$ cat config.mk
export PLATFORM = ihp-sg13g2
export DESIGN_NAME = rv32i_mc_ctrl
export DESIGN_NICKNAME = d
export VERILOG_FILES = /design/src/rtl/rv32i_ctrl_pkg.sv /design/src/rtl/rv32i_decode.sv /design/src/rtl/rv32i_mc_ctrl.sv
export SDC_FILE = /design/constraint.sdc
export NUM_CORES = 1
export LEC_CHECK = 0
export ABC_CLOCK_PERIOD_IN_PS = 1600
export BUFFER_PORTS_ARGS = -buffer_cell sg13g2_buf_1
export CORE_AREA = 24 24 99 102
export DETAILED_ROUTE_END_ITERATION = 16
export DIE_AREA = 0 0 123 126
export PLACE_DENSITY = 0.61
export SYNTH_ARGS = -nofsm -noshare
export SYNTH_HDL_FRONTEND = slang
export SYNTH_SLANG_ARGS = --single-unit
$ cat constraint.sdc
create_clock -name clk -period 1.6 [get_ports clk]
set_input_delay 0.32 -clock clk [delete_from_list [all_inputs] [get_ports clk]]
set_output_delay 0.32 -clock clk [all_outputs]
set_load 0.01 [all_outputs]
$ cat src/rtl/rv32i_ctrl_pkg.sv
// Shared encodings for the multi-cycle RV32I control path: opcodes, FSM
// states, instruction classes, ALU operation codes and mux-select values.
package rv32i_ctrl_pkg;

  // Major opcodes (instr[6:0])
  localparam logic [6:0] OP_R      = 7'b0110011;
  localparam logic [6:0] OP_IALU   = 7'b0010011;
  localparam logic [6:0] OP_LOAD   = 7'b0000011;
  localparam logic [6:0] OP_STORE  = 7'b0100011;
  localparam logic [6:0] OP_BRANCH = 7'b1100011;
  localparam logic [6:0] OP_JAL    = 7'b1101111;
  localparam logic [6:0] OP_SYSTEM = 7'b1110011;

  // Only word-sized loads and stores are implemented
  localparam logic [2:0] F3_WORD = 3'b010;

  // Immediate format select
  localparam logic [1:0] IMM_I = 2'b00;
  localparam logic [1:0] IMM_S = 2'b01;
  localparam logic [1:0] IMM_B = 2'b10;
  localparam logic [1:0] IMM_J = 2'b11;

  // Register-file write source select
  localparam logic [1:0] LD_ALU = 2'b00;
  localparam logic [1:0] LD_PC4 = 2'b01;
  localparam logic [1:0] LD_DM  = 2'b10;

  typedef enum logic [2:0] {
    S_FETCH,
    S_DECODE,
    S_EXEC,
    S_MEM,
    S_WB,
    S_HALT
  } state_t;

  typedef enum logic [2:0] {
    CLS_R,
    CLS_IALU,
    CLS_LW,
    CLS_SW,
    CLS_BRANCH,
    CLS_JAL,
    CLS_SYSTEM,
    CLS_ILLEGAL
  } instr_cls_t;

  typedef enum logic [3:0] {
    ALU_ADD  = 4'd0,
    ALU_SUB  = 4'd1,
    ALU_SLL  = 4'd2,
    ALU_SLT  = 4'd3,
    ALU_SLTU = 4'd4,
    ALU_XOR  = 4'd5,
    ALU_SRL  = 4'd6,
    ALU_SRA  = 4'd7,
    ALU_OR   = 4'd8,
    ALU_AND  = 4'd9
  } alu_op_t;

  // Map funct3 plus the alternate bit (funct7[5]) onto an ALU operation.
  // The caller decides whether the alternate bit is meaningful.
  function automatic alu_op_t alu_from_funct(input logic [2:0] funct3,
                                             input logic       alt);
    alu_op_t op;
    unique case (funct3)
      3'b000:  op = alt ? ALU_SUB : ALU_ADD;
      3'b001:  op = ALU_SLL;
      3'b010:  op = ALU_SLT;
      3'b011:  op = ALU_SLTU;
      3'b100:  op = ALU_XOR;
      3'b101:  op = alt ? ALU_SRA : ALU_SRL;
      3'b110:  op = ALU_OR;
      default: op = ALU_AND;
    endcase
    return op;
  endfunction

  // Branch outcome from the flags of rs1 - rs2; c=1 means rs1 >= rs2 unsigned.
  function automatic logic branch_taken(input logic [2:0] funct3,
                                        input logic       z,
                                        input logic       c,
                                        input logic       n);
    logic taken;
    unique case (funct3)
      3'b000:  taken = z;
      3'b001:  taken = !z;
      3'b100:  taken = n;
      3'b101:  taken = !n;
      3'b110:  taken = !c;
      3'b111:  taken = c;
      default: taken = 1'b0;
    endcase
    return taken;
  endfunction

endpackage

$ cat src/rtl/rv32i_decode.sv
// Combinational instruction decoder: classifies the instruction and derives
// the ALU operation and immediate format used while it executes.
module rv32i_decode
  import rv32i_ctrl_pkg::*;
(
  input  logic [31:0] instr,
  output instr_cls_t  cls,
  output alu_op_t     alu_op,
  output logic [1:0]  sel_imm,
  output logic        illegal
);

  logic [6:0] opcode;
  logic [2:0] funct3;
  logic       funct7_b5;

  assign opcode    = instr[6:0];
  assign funct3    = instr[14:12];
  assign funct7_b5 = instr[30];

  // Register indices and immediate bits are consumed by the datapath only
  logic unused_instr_bits;
  assign unused_instr_bits = ^{instr[31], instr[29:15], instr[11:7]};

  // Classify on opcode, then validate funct3 where only a subset is legal
  always_comb begin
    // NOTE: every output gets a default before the case so no path leaves a
    // value unassigned, which would otherwise infer a latch.
    cls     = CLS_ILLEGAL;
    alu_op  = ALU_ADD;
    sel_imm = IMM_I;
    unique case (opcode)
      OP_R: begin
        cls    = CLS_R;
        alu_op = alu_from_funct(funct3, funct7_b5);
      end
      OP_IALU: begin
        // funct7[5] selects SRAI only; ADDI never becomes a subtract
        cls    = CLS_IALU;
        alu_op = alu_from_funct(funct3, funct7_b5 && (funct3 == 3'b101));
      end
      OP_LOAD: begin
        if (funct3 == F3_WORD) cls = CLS_LW;
      end
      OP_STORE: begin
        sel_imm = IMM_S;
        if (funct3 == F3_WORD) cls = CLS_SW;
      end
      OP_BRANCH: begin
        alu_op  = ALU_SUB;
        sel_imm = IMM_B;
        if (funct3 != 3'b010 && funct3 != 3'b011) cls = CLS_BRANCH;
      end
      OP_JAL: begin
        cls     = CLS_JAL;
        sel_imm = IMM_J;
      end
      OP_SYSTEM: cls = CLS_SYSTEM;
      default:   cls = CLS_ILLEGAL;
    endcase
  end

  assign illegal = (cls == CLS_ILLEGAL);

endmodule

$ cat src/rtl/rv32i_mc_ctrl.sv
// Multi-cycle RV32I control FSM: sequences FETCH/DECODE/EXEC/MEM/WB, drives
// datapath enables and selects, and bounds data-memory waits with a timeout.
module rv32i_mc_ctrl
  import rv32i_ctrl_pkg::*;
#(
  parameter int unsigned MEM_TIMEOUT = 255
) (
  input  logic        clk,
  input  logic        rst,
  input  logic [31:0] instr,
  input  logic        z,
  input  logic        c,
  input  logic        n,
  input  logic        dm_ready,
  output logic        pc_en,
  output logic        ir_en,
  output logic        rf_wen,
  output logic        dm_wen,
  output logic        dm_req,
  output logic        sel_srcB,
  output logic [1:0]  sel_ld,
  output logic [1:0]  sel_imm,
  output logic        br_taken,
  output logic [3:0]  alu_op,
  output logic        retire,
  output logic        halted,
  output logic        fault
);

  // Last MEM wait count at which a missing dm_ready becomes a timeout
  localparam logic [7:0] WAIT_LAST = 8'(MEM_TIMEOUT - 1);

  state_t     state_q, state_d;
  logic       fault_q, fault_d;
  logic [7:0] wait_cnt;

  instr_cls_t dec_cls;
  alu_op_t    dec_alu_op;
  logic [1:0] dec_sel_imm;
  logic       dec_illegal;

  rv32i_decode u_decode (
    .instr   (instr),
    .cls     (dec_cls),
    .alu_op  (dec_alu_op),
    .sel_imm (dec_sel_imm),
    .illegal (dec_illegal)
  );

  // State and sticky fault flag
  always_ff @(posedge clk or negedge rst) begin
    // NOTE: sequential state uses non-blocking assignments so every register
    // samples the pre-edge values regardless of statement order.
    if (!rst) begin
      state_q <= S_FETCH;
      fault_q <= 1'b0;
    end else begin
      state_q <= state_d;
      fault_q <= fault_d;
    end
  end

  // MEM wait counter: zero outside MEM, counts MEM cycles, saturates at 255
  always_ff @(posedge clk or negedge rst) begin
    if (!rst) begin
      wait_cnt <= 8'd0;
    end else if (state_q != S_MEM) begin
      wait_cnt <= 8'd0;
    end else if (wait_cnt != 8'hFF) begin
      wait_cnt <= wait_cnt + 8'd1;
    end
  end

  // Next-state and output decode; everything is forced low while in reset
  always_comb begin
    state_d  = state_q;
    fault_d  = fault_q;
    pc_en    = 1'b0;
    ir_en    = 1'b0;
    rf_wen   = 1'b0;
    dm_wen   = 1'b0;
    dm_req   = 1'b0;
    sel_srcB = 1'b0;
    sel_ld   = LD_ALU;
    sel_imm  = IMM_I;
    br_taken = 1'b0;
    alu_op   = ALU_ADD;
    retire   = 1'b0;
    halted   = 1'b0;
    fault    = 1'b0;

    if (rst) begin
      fault = fault_q;

      // ALU selects stay stable from EXEC through MEM and WB
      if (state_q == S_EXEC || state_q == S_MEM || state_q == S_WB) begin
        alu_op   = dec_alu_op;
        sel_imm  = dec_sel_imm;
        sel_srcB = (dec_cls == CLS_IALU) || (dec_cls == CLS_LW) ||
                   (dec_cls == CLS_SW);
      end

      unique case (state_q)
        S_FETCH: begin
          ir_en   = 1'b1;
          state_d = S_DECODE;
        end

        S_DECODE: begin
          if (dec_illegal) begin
            fault_d = 1'b1;
            state_d = S_HALT;
          end else if (dec_cls == CLS_SYSTEM) begin
            state_d = S_HALT;
          end else begin
            state_d = S_EXEC;
          end
        end

        S_EXEC: begin
          unique case (dec_cls)
            CLS_R, CLS_IALU: state_d = S_WB;
            CLS_LW, CLS_SW:  state_d = S_MEM;
            CLS_BRANCH: begin
              br_taken = branch_taken(instr[14:12], z, c, n);
              pc_en    = 1'b1;
              retire   = 1'b1;
              state_d  = S_FETCH;
            end
            CLS_JAL: begin
              sel_ld   = LD_PC4;
              rf_wen   = 1'b1;
              br_taken = 1'b1;
              pc_en    = 1'b1;
              retire   = 1'b1;
              state_d  = S_FETCH;
            end
            default: begin
              // Unreachable: DECODE already diverted these classes to HALT
              fault_d = 1'b1;
              state_d = S_HALT;
            end
          endcase
        end

        S_MEM: begin
          dm_req = 1'b1;
          dm_wen = (dec_cls == CLS_SW);
          // A ready arriving on the last allowed cycle still completes
          if (dm_ready) begin
            if (dec_cls == CLS_SW) begin
              pc_en   = 1'b1;
              retire  = 1'b1;
              state_d = S_FETCH;
            end else begin
              state_d = S_WB;
            end
          end else if (wait_cnt >= WAIT_LAST) begin
            fault_d = 1'b1;
            state_d = S_HALT;
          end
        end

        S_WB: begin
          rf_wen  = 1'b1;
          sel_ld  = (dec_cls == CLS_LW) ? LD_DM : LD_ALU;
          pc_en   = 1'b1;
          retire  = 1'b1;
          state_d = S_FETCH;
        end

        S_HALT: begin
          halted = 1'b1;
        end

        default: state_d = S_HALT;
      endcase
    end
  end

endmodule

==> results of run 1 <==
-- metal layers --
layer	GRT usage (%)	vias to the layer above	share of wire [%]
Metal2	12.7	727	49
Metal5	0	-	0
Metal3	7.91	58	45
Metal1	-	808	-
Metal4	0.271	0	5.8
-- cells by family (layout without fill, tap and decap cells) --
family / after synthesis / in the layout / synth area share (%)
AND/OR/NAND/NOR: 90 / 90 / 38.5
flip-flops: 12 / 12 / 28.1
XOR/XNOR: 3 / 3 / 2.08
buffers and inverters: 15 / 116 / 5.82
multiplexers: 4 / 4 / 3.47
AO/OA/AOI/OAI: 46 / 46 / 22.0
-- critical path, stage by stage --
cell      delay (ns)
buf_1           0.07
nand2_2         0.07
buf_1           0.09
nor2_2          0.04
a221oi_1        0.23
buf_1           0.13
a21o_1          0.12
o21ai_1         0.08
a21o_1          0.13
buf_2           0.09
-- final timing paths --
check	start	end	slack, ns
setup reg to reg	wait_cnt[5]	state_q[1]	0.38
hold / removal	wait_cnt[7]	wait_cnt[7]	0.30
min in group asynchronous	rst	state_q[1]	0.56
max in group asynchronous	rst	fault_q	0.79
hold reg to reg	wait_cnt[7]	wait_cnt[7]	0.30
setup / recovery	instr[0]	pc_en	-0.10
-- placed cells by master (no fill, tap or decap), types with 3 or more instances in the layout --
master and instances:
buf_16 3, and2_1 6, buf_1 83, buf_2 18, mux2_1 4, nand2b_1 8, nor3_2 5, buf_4 3
nand3_1 3, a221oi_1 3, inv_1 6, nand2_2 5, a21o_1 6, nand4_1 5, a21oi_1 17, a22oi_1 3
nand2_1 16, dfrbpq_1 12, nor2_1 25, o21ai_1 16
-- cell type report --
class	instances	area (um^2)
inverters	9	61.7
multi-input cells	143	1430
repair buffers	104	902
fillers	320	2350
clock buffers	3	43.5
flip-flops and latches	12	588
-- state kept, by name, indices dropped and copies added, names as in the netlist --
| register | flops |
|---|---|
| wait_cnt | 8 |
| fault_q | 1 |
| state_q | 3 |
-- report_power, final --
group / internal [mW] / switching [mW]
Sequential: 0.435 / 0.0242
Clock: 0.0690 / 0.0603
Combinational: 0.105 / 0.123
Total: 0.609 / 0.207
-- metrics by stage --
step	setup slack, ns	util (%)
floorplan	-0.0232	-
global placement	-0.0948	49.2
finish	-0.103	56.3
detailed placement	-0.151	49.2
global route	-0.205	56.3
CTS	-0.0816	53.0
-- what timing repair did --
item | 4_1_cts | 5_1_grt
gates cloned | 0 | 0
setup buffers | 12 | 15
pin swaps | 7 | 18
hold endpoints to repair | 0 | 0
endpoints found under the setup margin | 5 | 11
resized for setup | 11 | 26
==> results.md, run 1 <==
- Outcome: finished, violations left
- Failing checks: setup timing
- Crit Path Category: input pin to output port
- Largest net degree at the start of global routing: 9
- Slew Viols, Final: 0
- # clock sinks: 12
- CP Launch Type: input pin
- Starting DRT DRC Count: 95
- Wl on Metal2: 2990 um
- Mapped Cells: 170
- Routed wl Metal4: 353 um
- Finished Cell Area: 3030 um^2
- Setup tns final: -0.369 ns
- Wire length of the first global-routing pass: 9180 um
- Vias/cell: 5.88
- Worst-case clock buffer depth: 2
- Synth area leaders: dfrbpq_1 28%, nor2_1 9.0%, a21oi_1 7.8%, o21ai_1 6.9%, nand2_1 6.3%
- Post-Syn Nets: 208
- Final hold vios: 0
- Worst vdd ir: 0.00368 V
- CTS Root Cell: buf_4
- Standby leakage power: 161 nW
- Area after DPL: approximately 2600 um^2
- FF-to-FF path depth: 5
- Total CTS buffers: 3
- Vias in the first global route: 1,512
- Area of the die: 15,500 um^2
- Core box area: 5380 um^2
- Dominant cell by count in the synthesized netlist: nor2_1
- Mapped Area: 2090 um^2
- CP endpoint kind: output port
- Chip Height: 126 um
- Fmax: a little under 0.6 GHz
- Number of port buffers: 34
- Max-fanout violation count: 0
- Hold buffer count at CTS: 0
- Fraction of the cycle the final worst path needs: 106%
- GP Congestion: approximately 0.55
- Die W: 123 um
- Sequential share of the synthesized area: 28.1%
- Slew Limit Headroom: 88.9%
- Remaining antenna violation count: 0
- Synth cell count leaders: 26 x nor2_1, 18 x a21oi_1, 18 x nand2_1, 16 x o21ai_1, 12 x dfrbpq_1
- Synth area leader: dfrbpq_1
- Cell Rows: 19
- P per Cell Area: 270 nW/um^2
- Crit path arrival time: 1.38 ns
- Worst clock skew: 0.00177 ns
- Power, Total: 816 uW
- Number of max-cap violations: 0
- Post-synth top area share: between 20% and 30%
- CP Max Fanout: 6
- Residual DRC: 0
- Gr usage total: 5.06%
- # setup viols final: 5
- Wire length on Metal3: 2700 um
- Synth Flop Type: dfrbpq_1
- Synth warn: 1
- # Taps: 0
- Fin crit period: 1.70 ns
- Reg clk slew, reported paths: approximately 0.040 ns
- Required time worst endpoint: 1.28 ns
- DR vias: roughly 1.6k
- Worst hold slack: 0.301 ns
- Total grt overflow: 0
- H-tree levels: 1
- Nets: 311
- Cells after DPL: 249
- Per-cell routed wire length: 22.3 um
- Layout overhead on the synthesized area: 44.8%
- RSZ-0062 raised after global routing: true
- Hold path depth: 2
- Wirelength, routed: roughly 6000 um
- Non-Filler Instances: 271
- CTS tree: built
- Initial antenna violation count: 0
- Pin slew with the least headroom to its limit: approximately 0.28 ns
- FF+latch count, synth: 12
- Drt first pass iters: 4
- Syn_area_per_cell: 12.3 um^2
- Min setup slack post-route: -0.103 ns
- Ant diodes: 0
- Ports: 56
- Initial core utilization: 38.9%
- Hpwl dp: around 4700 um
- Share of layout cells above drive strength 1: 16.6%
- Netlist cell types: 33
- Clk Latency, worst-skew pair: 0.17 ns
- HP Class: flop to flop
Power figures use the tool's default switching activity.
==> run 2, diff against run 1 <==
Settings changed: MAX_ROUTING_LAYER set to Metal4.
==> run 2 against run 1 <==
  * The flow still finishes with violations (setup timing)
  * Final cell count stayed put
  * Design area stayed put
  * Largest power group unchanged
  * Routed wire length is 1.6% lower
  * Hold slack better by 0.0012 ns
  * Sequential power hardly changed
  * Non-clock buffer count stayed put
  * Via count is 2.8% lower
  * Clock skew is 0.00070 ns lower
  * Maximum frequency is 0.18% higher
==> results.md, run 2 (same netlist as run 1, synthesis figures left out) <==
- Required time worst endpoint: 1.28 ns (about the same)
- Gr usage total: 7.05% (was 5.06%)
- Sw Pwr: 210 uW (was 207 uW)
- # clock sinks: 12 (unchanged)
- Fmax: 0.588 GHz (was 0.587 GHz)
- Total grt overflow: 0 (unchanged)
- Outcome: finished, violations left (unchanged)
- Drt first pass iters: 4 (unchanged)
- Wl on Metal2: 3070 um (was 2990 um)
- Layout overhead on the synthesized area: 44.8% (unchanged)
- # Taps: 0 (unchanged)
- Vias/cell: 5.72 (was 5.88)
- Max-fanout violation count: 0 (unchanged)
- H-tree levels: 1 (unchanged)
- Hold path depth: 2 (unchanged)
- Most frequent cells in the layout: 83 x buf_1, 25 x nor2_1, 18 x buf_2, 17 x a21oi_1 (unchanged)
- Vias in the first global route: 1,522 (was 1,512)
- Per-cell routed wire length: 21.9 um (was 22.3 um)
- Initial antenna violation count: 0 (unchanged)
- Hold buffer count at CTS: 0 (unchanged)
- Die W: 123 um (unchanged)
- Worst clock skew: 0.00107 ns (was 0.00177 ns)
- Total CTS buffers: 3 (unchanged)
- Worst reg2reg startpoint: wait_cnt[5] (unchanged)
- Non-Filler Instances: 271 (unchanged)
- R2R setup slack: 0.36 ns (was 0.38 ns)
- Area of the die: 15,500 um^2 (unchanged)
- Starting DRT DRC Count: 68 (was 95)
- HP Start: wait_cnt[7] (unchanged)
- CTS tree: built (unchanged)
- P per Cell Area: 270 nW/um^2 (about the same)
- Buf/Inv on CP: 4 (unchanged)
- Wire length on Metal3: 2680 um (was 2700 um)
- CP Launch Type: input pin (unchanged)
- Worst path most repeated cell: buf_1 (unchanged)
- Number of max-cap violations: 0 (unchanged)
- Sw Ratio: 25.6% (was 25.4%)
- Top sig layer: Metal4 (unchanged)
- Cell Rows: 19 (unchanged)
- Place WS: -0.151 ns (unchanged)
- Share of layout cells above drive strength 1: 16.6% (unchanged)
- CTS Root Cell: buf_4 (unchanged)
- Worst vdd ir: 0.00369 V (was 0.00368 V)
- Fraction of the cycle the final worst path needs: 106% (about the same)
- Wirelength, routed: 5950 um (was 6040 um)
- Crit path arrival time: 1.38 ns (about the same)
- HP Class: flop to flop (unchanged)
- Fin crit period: 1.70 ns (about the same)
- Min-Delay Endpoint: wait_cnt[7] (unchanged)
- Max stage delay on crit path: 0.22 ns (was 0.23 ns)
- Standby leakage power: 161 nW (unchanged)
- # setup viols final: 5 (unchanged)
- Slew Limit Headroom: 88.9% (about the same)
- Delay-heaviest family, CP: compound AO/OA/AOI/OAI gates (unchanged)
- Clk network pwr share: 16.1% (was 15.9%)
- Largest net degree at the start of global routing: 9 (unchanged)
- Seq pwr share: 56.1% (was 56.2%)
- Max reg flops: 8 (unchanged)
- FF-to-FF path depth: 5 (unchanged)
- DR vias: 1,549 (was 1,593)
- Routed wl Metal4: 188 um (was 353 um)
- Hpwl dp: 4720 um (unchanged)
- Largest regs: wait_cnt (8), state_q (3), fault_q (1) (unchanged)
- Slowest-stage cell, CP: a221oi_1 (unchanged)
- Initial core utilization: 38.9% (unchanged)
- Worst-case clock buffer depth: 2 (unchanged)
- Failing checks: setup timing (unchanged)
- Ant diodes: 0 (unchanged)
- Remaining antenna violation count: 0 (unchanged)
- Crit Path Category: input pin to output port (unchanged)
- RSZ-0062 raised after global routing: true (unchanged)
- Reg clk slew, reported paths: 0.04 ns (about the same)
- CP Cell Sequence: buf_1 -> nand2_2 -> buf_1 -> nor2_2 -> a221oi_1 -> buf_1 -> a21o_1 -> o21ai_1 -> a21o_1 -> buf_2 (unchanged)
- Most common cell after layout, fill and taps aside: buf_1 (unchanged)
- Wire length of the first global-routing pass: 9180 um (unchanged)
- Cells after DPL: 249 (unchanged)
- Chip Height: 126 um (unchanged)
- Critical R2R Capture: state_q[1] (unchanged)
- Nets: 311 (unchanged)
- Clk Latency, worst-skew pair: 0.17 ns (about the same)
- Pin slew with the least headroom to its limit: 0.278 ns (was 0.279 ns)
- Ports: 56 (unchanged)
- GP Congestion: 0.692 (was 0.552)
- Slew Viols, Final: 0 (unchanged)
- Min setup slack post-route: -0.100 ns (was -0.103 ns)
- CP endpoint kind: output port (unchanged)
- Int Power: 609 uW (about the same)
- CP Max Fanout: 6 (unchanged)
- Final hold vios: 0 (unchanged)
- Largest reg by FF count: wait_cnt (unchanged)
- Combinational fraction of design power: 27.8% (was 27.9%)
- Residual DRC: 0 (unchanged)
- Number of port buffers: 34 (unchanged)
- Core box area: 5380 um^2 (unchanged)
run 2: how the worst max path moves through the flow:
| stage | slack [ns] | cells after the start | startpoint | endpoint |
|---|---|---|---|---|
| 3_3_place_gp | -0.09 | 9 | instr[13] | pc_en |
| 4_1_cts | -0.08 | 9 | instr[13] | pc_en |
| 5_1_grt | -0.20 | 9 | instr[13] | pc_en |
| 6_report | -0.10 | 10 | instr[0] | pc_en |
| 2_1_floorplan | -0.02 | 7 | instr[13] | retire |
| 3_5_place_dp | -0.15 | 9 | instr[0] | pc_en |
run 2: cell type report:
cell class	instances	area, um^2
flip-flops and latches	12	588
inverters	9	61.7
repair buffers	104	902
fillers	319	2350
multi-input cells	143	1430
clock buffers	3	43.5
run 2: power groups by stage:
stage	clock network (mW)	logic [mW]	registers, mW
3_5_place_dp	0	0.194	0.464
5_1_grt	0.144	0.255	0.462
6_report	0.132	0.228	0.459
4_1_cts	0.134	0.205	0.459
2_1_floorplan	0	0.125	0.449
3_3_place_gp	0	0.186	0.463
run 2: per-stage QoR:
| step | hold WS [ns] | instance area, um^2 | TNS, ns | utilization (%) | total power, mW |
|---|---|---|---|---|---|
| finish | 0.302 | 3030 | -0.367 | 56.3 | 0.819 |
| global route | 0.329 | 3030 | -0.865 | 56.3 | 0.860 |
| CTS | 0.298 | 2850 | -0.303 | 53.0 | 0.798 |
| detailed placement | 0.286 | 2650 | -0.550 | 49.2 | 0.658 |
| global placement | 0.284 | 2650 | -0.298 | 49.2 | 0.650 |
| floorplan | 0.268 | 2090 | -0.0232 | - | 0.573 |
run 2: layer usage:
layer	global-route usage (%)	vias up
Metal5	-	-
Metal4	0	0
Metal3	7.91	42
Metal2	12.9	698
Metal1	-	809
run 2: worst min-delay path, stage by stage, from the launching register on:
cell	delay (ns)
dfrbpq_1	0.19
a21oi_1	0.05
nor2_1	0.03
run 2: timing repair:
action	4_1_cts	5_1_grt
resized for setup	11	26
hold endpoints to repair	0	0
setup buffers	12	15
setup endpoints to repair	5	11
pin swaps	7	18
==> run 3, diff against run 2 <==
Settings changed: ABC_CLOCK_PERIOD_IN_PS 1600 to 1800, CTS_CLUSTER_DIAMETER set to 150.
Clock period 1.6 ns to 1.8 ns, I/O delays scaled along.
==> run 3 against run 2 <==
  * The run now ends clean
  * Critical endpoint unchanged
  * Clock power down 13%
  * Core utilization down 7.5 points
  * Sequential power down 12%
==> results.md, run 3 (same netlist as run 1, synthesis figures left out) <==
- Crit path arrival time: 1.41 ns (was 1.38 ns)
- Max-fanout violation count: 0 (unchanged)
- Gr usage total: 6.43% (was 7.05%)
- Area of the die: 15,500 um^2 (unchanged)
- Most frequent cells in the layout: 51 x buf_1, 26 x nor2_1, 17 x a21oi_1, 16 x nand2_1, 16 x o21ai_1 (was 83 x buf_1, 25 x nor2_1, 18 x buf_2, 17 x a21oi_1)
- Grt Metal2 use: 10.0% (was 12.9%)
- Share of layout cells above drive strength 1: 13.9% (was 16.6%)
- Slowest-stage cell, CP: a221oi_1 (unchanged)
- DR vias: 1,388 (was 1,549)
- Wirelength, routed: 5230 um (was 5950 um)
- RSZ-0062 raised after global routing: true (unchanged)
- CP Cell Sequence: buf_16 -> nor2b_2 -> nand2_2 -> a221oi_1 -> buf_2 -> a21o_1 -> o21ai_1 -> a21o_1 -> buf_2 (was buf_1 -> nand2_2 -> buf_1 -> nor2_2 -> a221oi_1 -> buf_1 -> a21o_1 -> o21ai_1 -> a21o_1 -> buf_2)
- GP Congestion: 0.699 (was 0.692)
- Clk Latency, worst-skew pair: 0.17 ns (about the same)
- Most common cell after layout, fill and taps aside: buf_1 (unchanged)
- Wl on Metal2: 2460 um (was 3070 um)
- Hold path depth: 1 (was 2)
- Initial core utilization: 38.9% (unchanged)
- Hpwl dp: 4290 um (was 4720 um)
- Standby leakage power: 178 nW (was 161 nW)
- Core box area: 5380 um^2 (unchanged)
- Final hold vios: 0 (unchanged)
- Total CTS buffers: 3 (unchanged)
- Wire length on Metal3: 2680 um (about the same)
- Chip Height: 126 um (unchanged)
- Finished Cell Area: 2620 um^2 (was 3030 um^2)
- Critical R2R Capture: fault_q (was state_q[1])
- Worst reg2reg startpoint: wait_cnt[6] (was wait_cnt[5])
- Number of max-cap violations: 0 (unchanged)
- Crit path from: instr[13] (was instr[0])
- Nets: 271 (was 311)
- Remaining antenna violation count: 0 (unchanged)
- Outcome: finished, final reports clean (was finished, violations left)
- Crit Path Category: input pin to output port (unchanged)
- Initial antenna violation count: 0 (unchanged)
- Die W: 123 um (unchanged)
- Layout overhead on the synthesized area: 25.5% (was 44.8%)
- Fmax: roughly 0.57 GHz
- Min-Delay Endpoint: wait_cnt[0] (was wait_cnt[7])
- Worst hold slack: 0.302 ns (about the same)
- FILL cells: 361 (was 319)
- Largest net degree at the start of global routing: 9 (unchanged)
- Slew Viols, Final: 0 (unchanged)
- Worst clock skew: 0.000147 ns (was 0.00107 ns)
- Cell Rows: 19 (unchanged)
- Max reg flops: 8 (unchanged)
- Fin crit period: 1.77 ns
- # clock sinks: 12 (unchanged)
- H-tree levels: 1 (unchanged)
- Fraction of the cycle the final worst path needs: 98.3%
- Area after DPL: 2430 um^2 (was 2650 um^2)
- CP Max Fanout: 5 (was 6)
- # Taps: 0 (unchanged)
- Routed wl Metal4: 93 um (was 188 um)
- Residual DRC: 0 (unchanged)
- CTS tree: built (unchanged)
- R2R setup slack: 0.59 ns (was 0.36 ns)
- Drt first pass iters: 4 (unchanged)
- Vias/cell: 6.01 (was 5.72)
- Starting DRT DRC Count: 63 (was 68)
- P per Cell Area: 265 nW/um^2 (was 270 nW/um^2)
- Pin slew with the least headroom to its limit: 0.280 ns (was 0.278 ns)
- Wire length of the first global-routing pass: 8410 um (was 9180 um)
- Metal3 Use GR: 8.54% (was 7.91%)
- Worst vdd ir: 0.00452 V (was 0.00369 V)
- # setup viols final: 0 (was 5)
- Per-cell routed wire length: 22.6 um (was 21.9 um)
- FF-to-FF path depth: 6 (was 5)
- Number of port buffers: 34 (unchanged)
- CP Launch Type: input pin (unchanged)
- Worst-case clock buffer depth: 2 (unchanged)
- Required time worst endpoint: 1.44 ns (was 1.28 ns)
- CP endpoint kind: output port (unchanged)
- Total grt overflow: 0 (unchanged)
- HP Start: wait_cnt[0] (was wait_cnt[7])
- Vias in the first global route: 1,470 (was 1,522)
- Place WS: -0.00213 ns (was -0.151 ns)
- Power, Total: 695 uW (was 819 uW)
- Largest reg by FF count: wait_cnt (unchanged)
- Delay-heaviest family, CP: compound AO/OA/AOI/OAI gates (unchanged)
- Reg clk slew, reported paths: 0.04 ns (about the same)
- Ant diodes: 0 (unchanged)
- CTS Root Cell: buf_4 (unchanged)
- Min setup slack post-route: 0.0309 ns (was -0.100 ns)
- Ports: 56 (unchanged)
- Busiest grt layer: Metal2 (unchanged)
- Buf/Inv on CP: 3 (was 4)
- Slew Limit Headroom: 88.8% (was 88.9%)
- HP Class: flop to flop (unchanged)
- Max stage delay on crit path: 0.21 ns (was 0.22 ns)
- Metal4 Use GR: 0% (unchanged)
- Largest regs: wait_cnt (8), state_q (3), fault_q (1) (unchanged)
[run 3: cell count changes in the layout (fill, tap and decap cells not counted), sizes merged]
cell  before  now
buf      107   67
[run 3: area by class of cell]
| cell class | count | area, um^2 | area share, % |
|---|---|---|---|
| flip-flops and latches | 12 | 588 | 22.4 |
| inverters | 9 | 59.9 | 2.28 |
| repair buffers | 64 | 524 | 20.0 |
| multi-input cells | 143 | 1410 | 53.7 |
| clock buffers | 3 | 43.5 | 1.66 |
[run 3: per-stage QoR]
stage / util (%) / setup TNS, ns / std cells
6_report: 48.8 / 0 / 231
3_3_place_gp: 45.2 / 0 / 219
3_5_place_dp: 45.2 / -0.00213 / 219
2_1_floorplan: - / 0 / 170
5_1_grt: 48.8 / -0.335 / 231
4_1_cts: 46.2 / 0 / 222
[run 3: how the worst max path moves through the flow]
stage | endpoint | depth (start not counted)
2_1_floorplan | retire | 7
5_1_grt | pc_en | 9
6_report | pc_en | 9
4_1_cts | pc_en | 9
3_5_place_dp | pc_en | 9
3_3_place_gp | pc_en | 9
[run 3: worst reg2reg max path: stages (launching register included)]
cell	delay [ns]
dfrbpq_1	0.21
and4_1	0.21
nand4_1	0.27
o21ai_1	0.15
mux2_1	0.12
a21oi_1	0.06
a21oi_1	0.06
[run 3: timing repair]
| item | CTS | global route |
|---|---|---|
| pin swaps | 0 | 8 |
| setup buffers | 0 | 9 |
| hold buffers | 0 | 0 |
| cloned | 0 | 0 |
| resized for setup | 2 | 17 |
| endpoints found under the setup margin | 2 | 6 |
[run 3: where the power goes]
part           switching, mW  internal [mW]  total (mW)
Clock                 0.0536         0.0613       0.115
Sequential            0.0170          0.386       0.403
Combinational          0.105         0.0719       0.177
[run 3: per-layer routing]
layer,share of wire (%),up-vias
Metal1,-,723
Metal2,47,631
Metal3,51,34
Metal4,1.8,0
Metal5,0,-
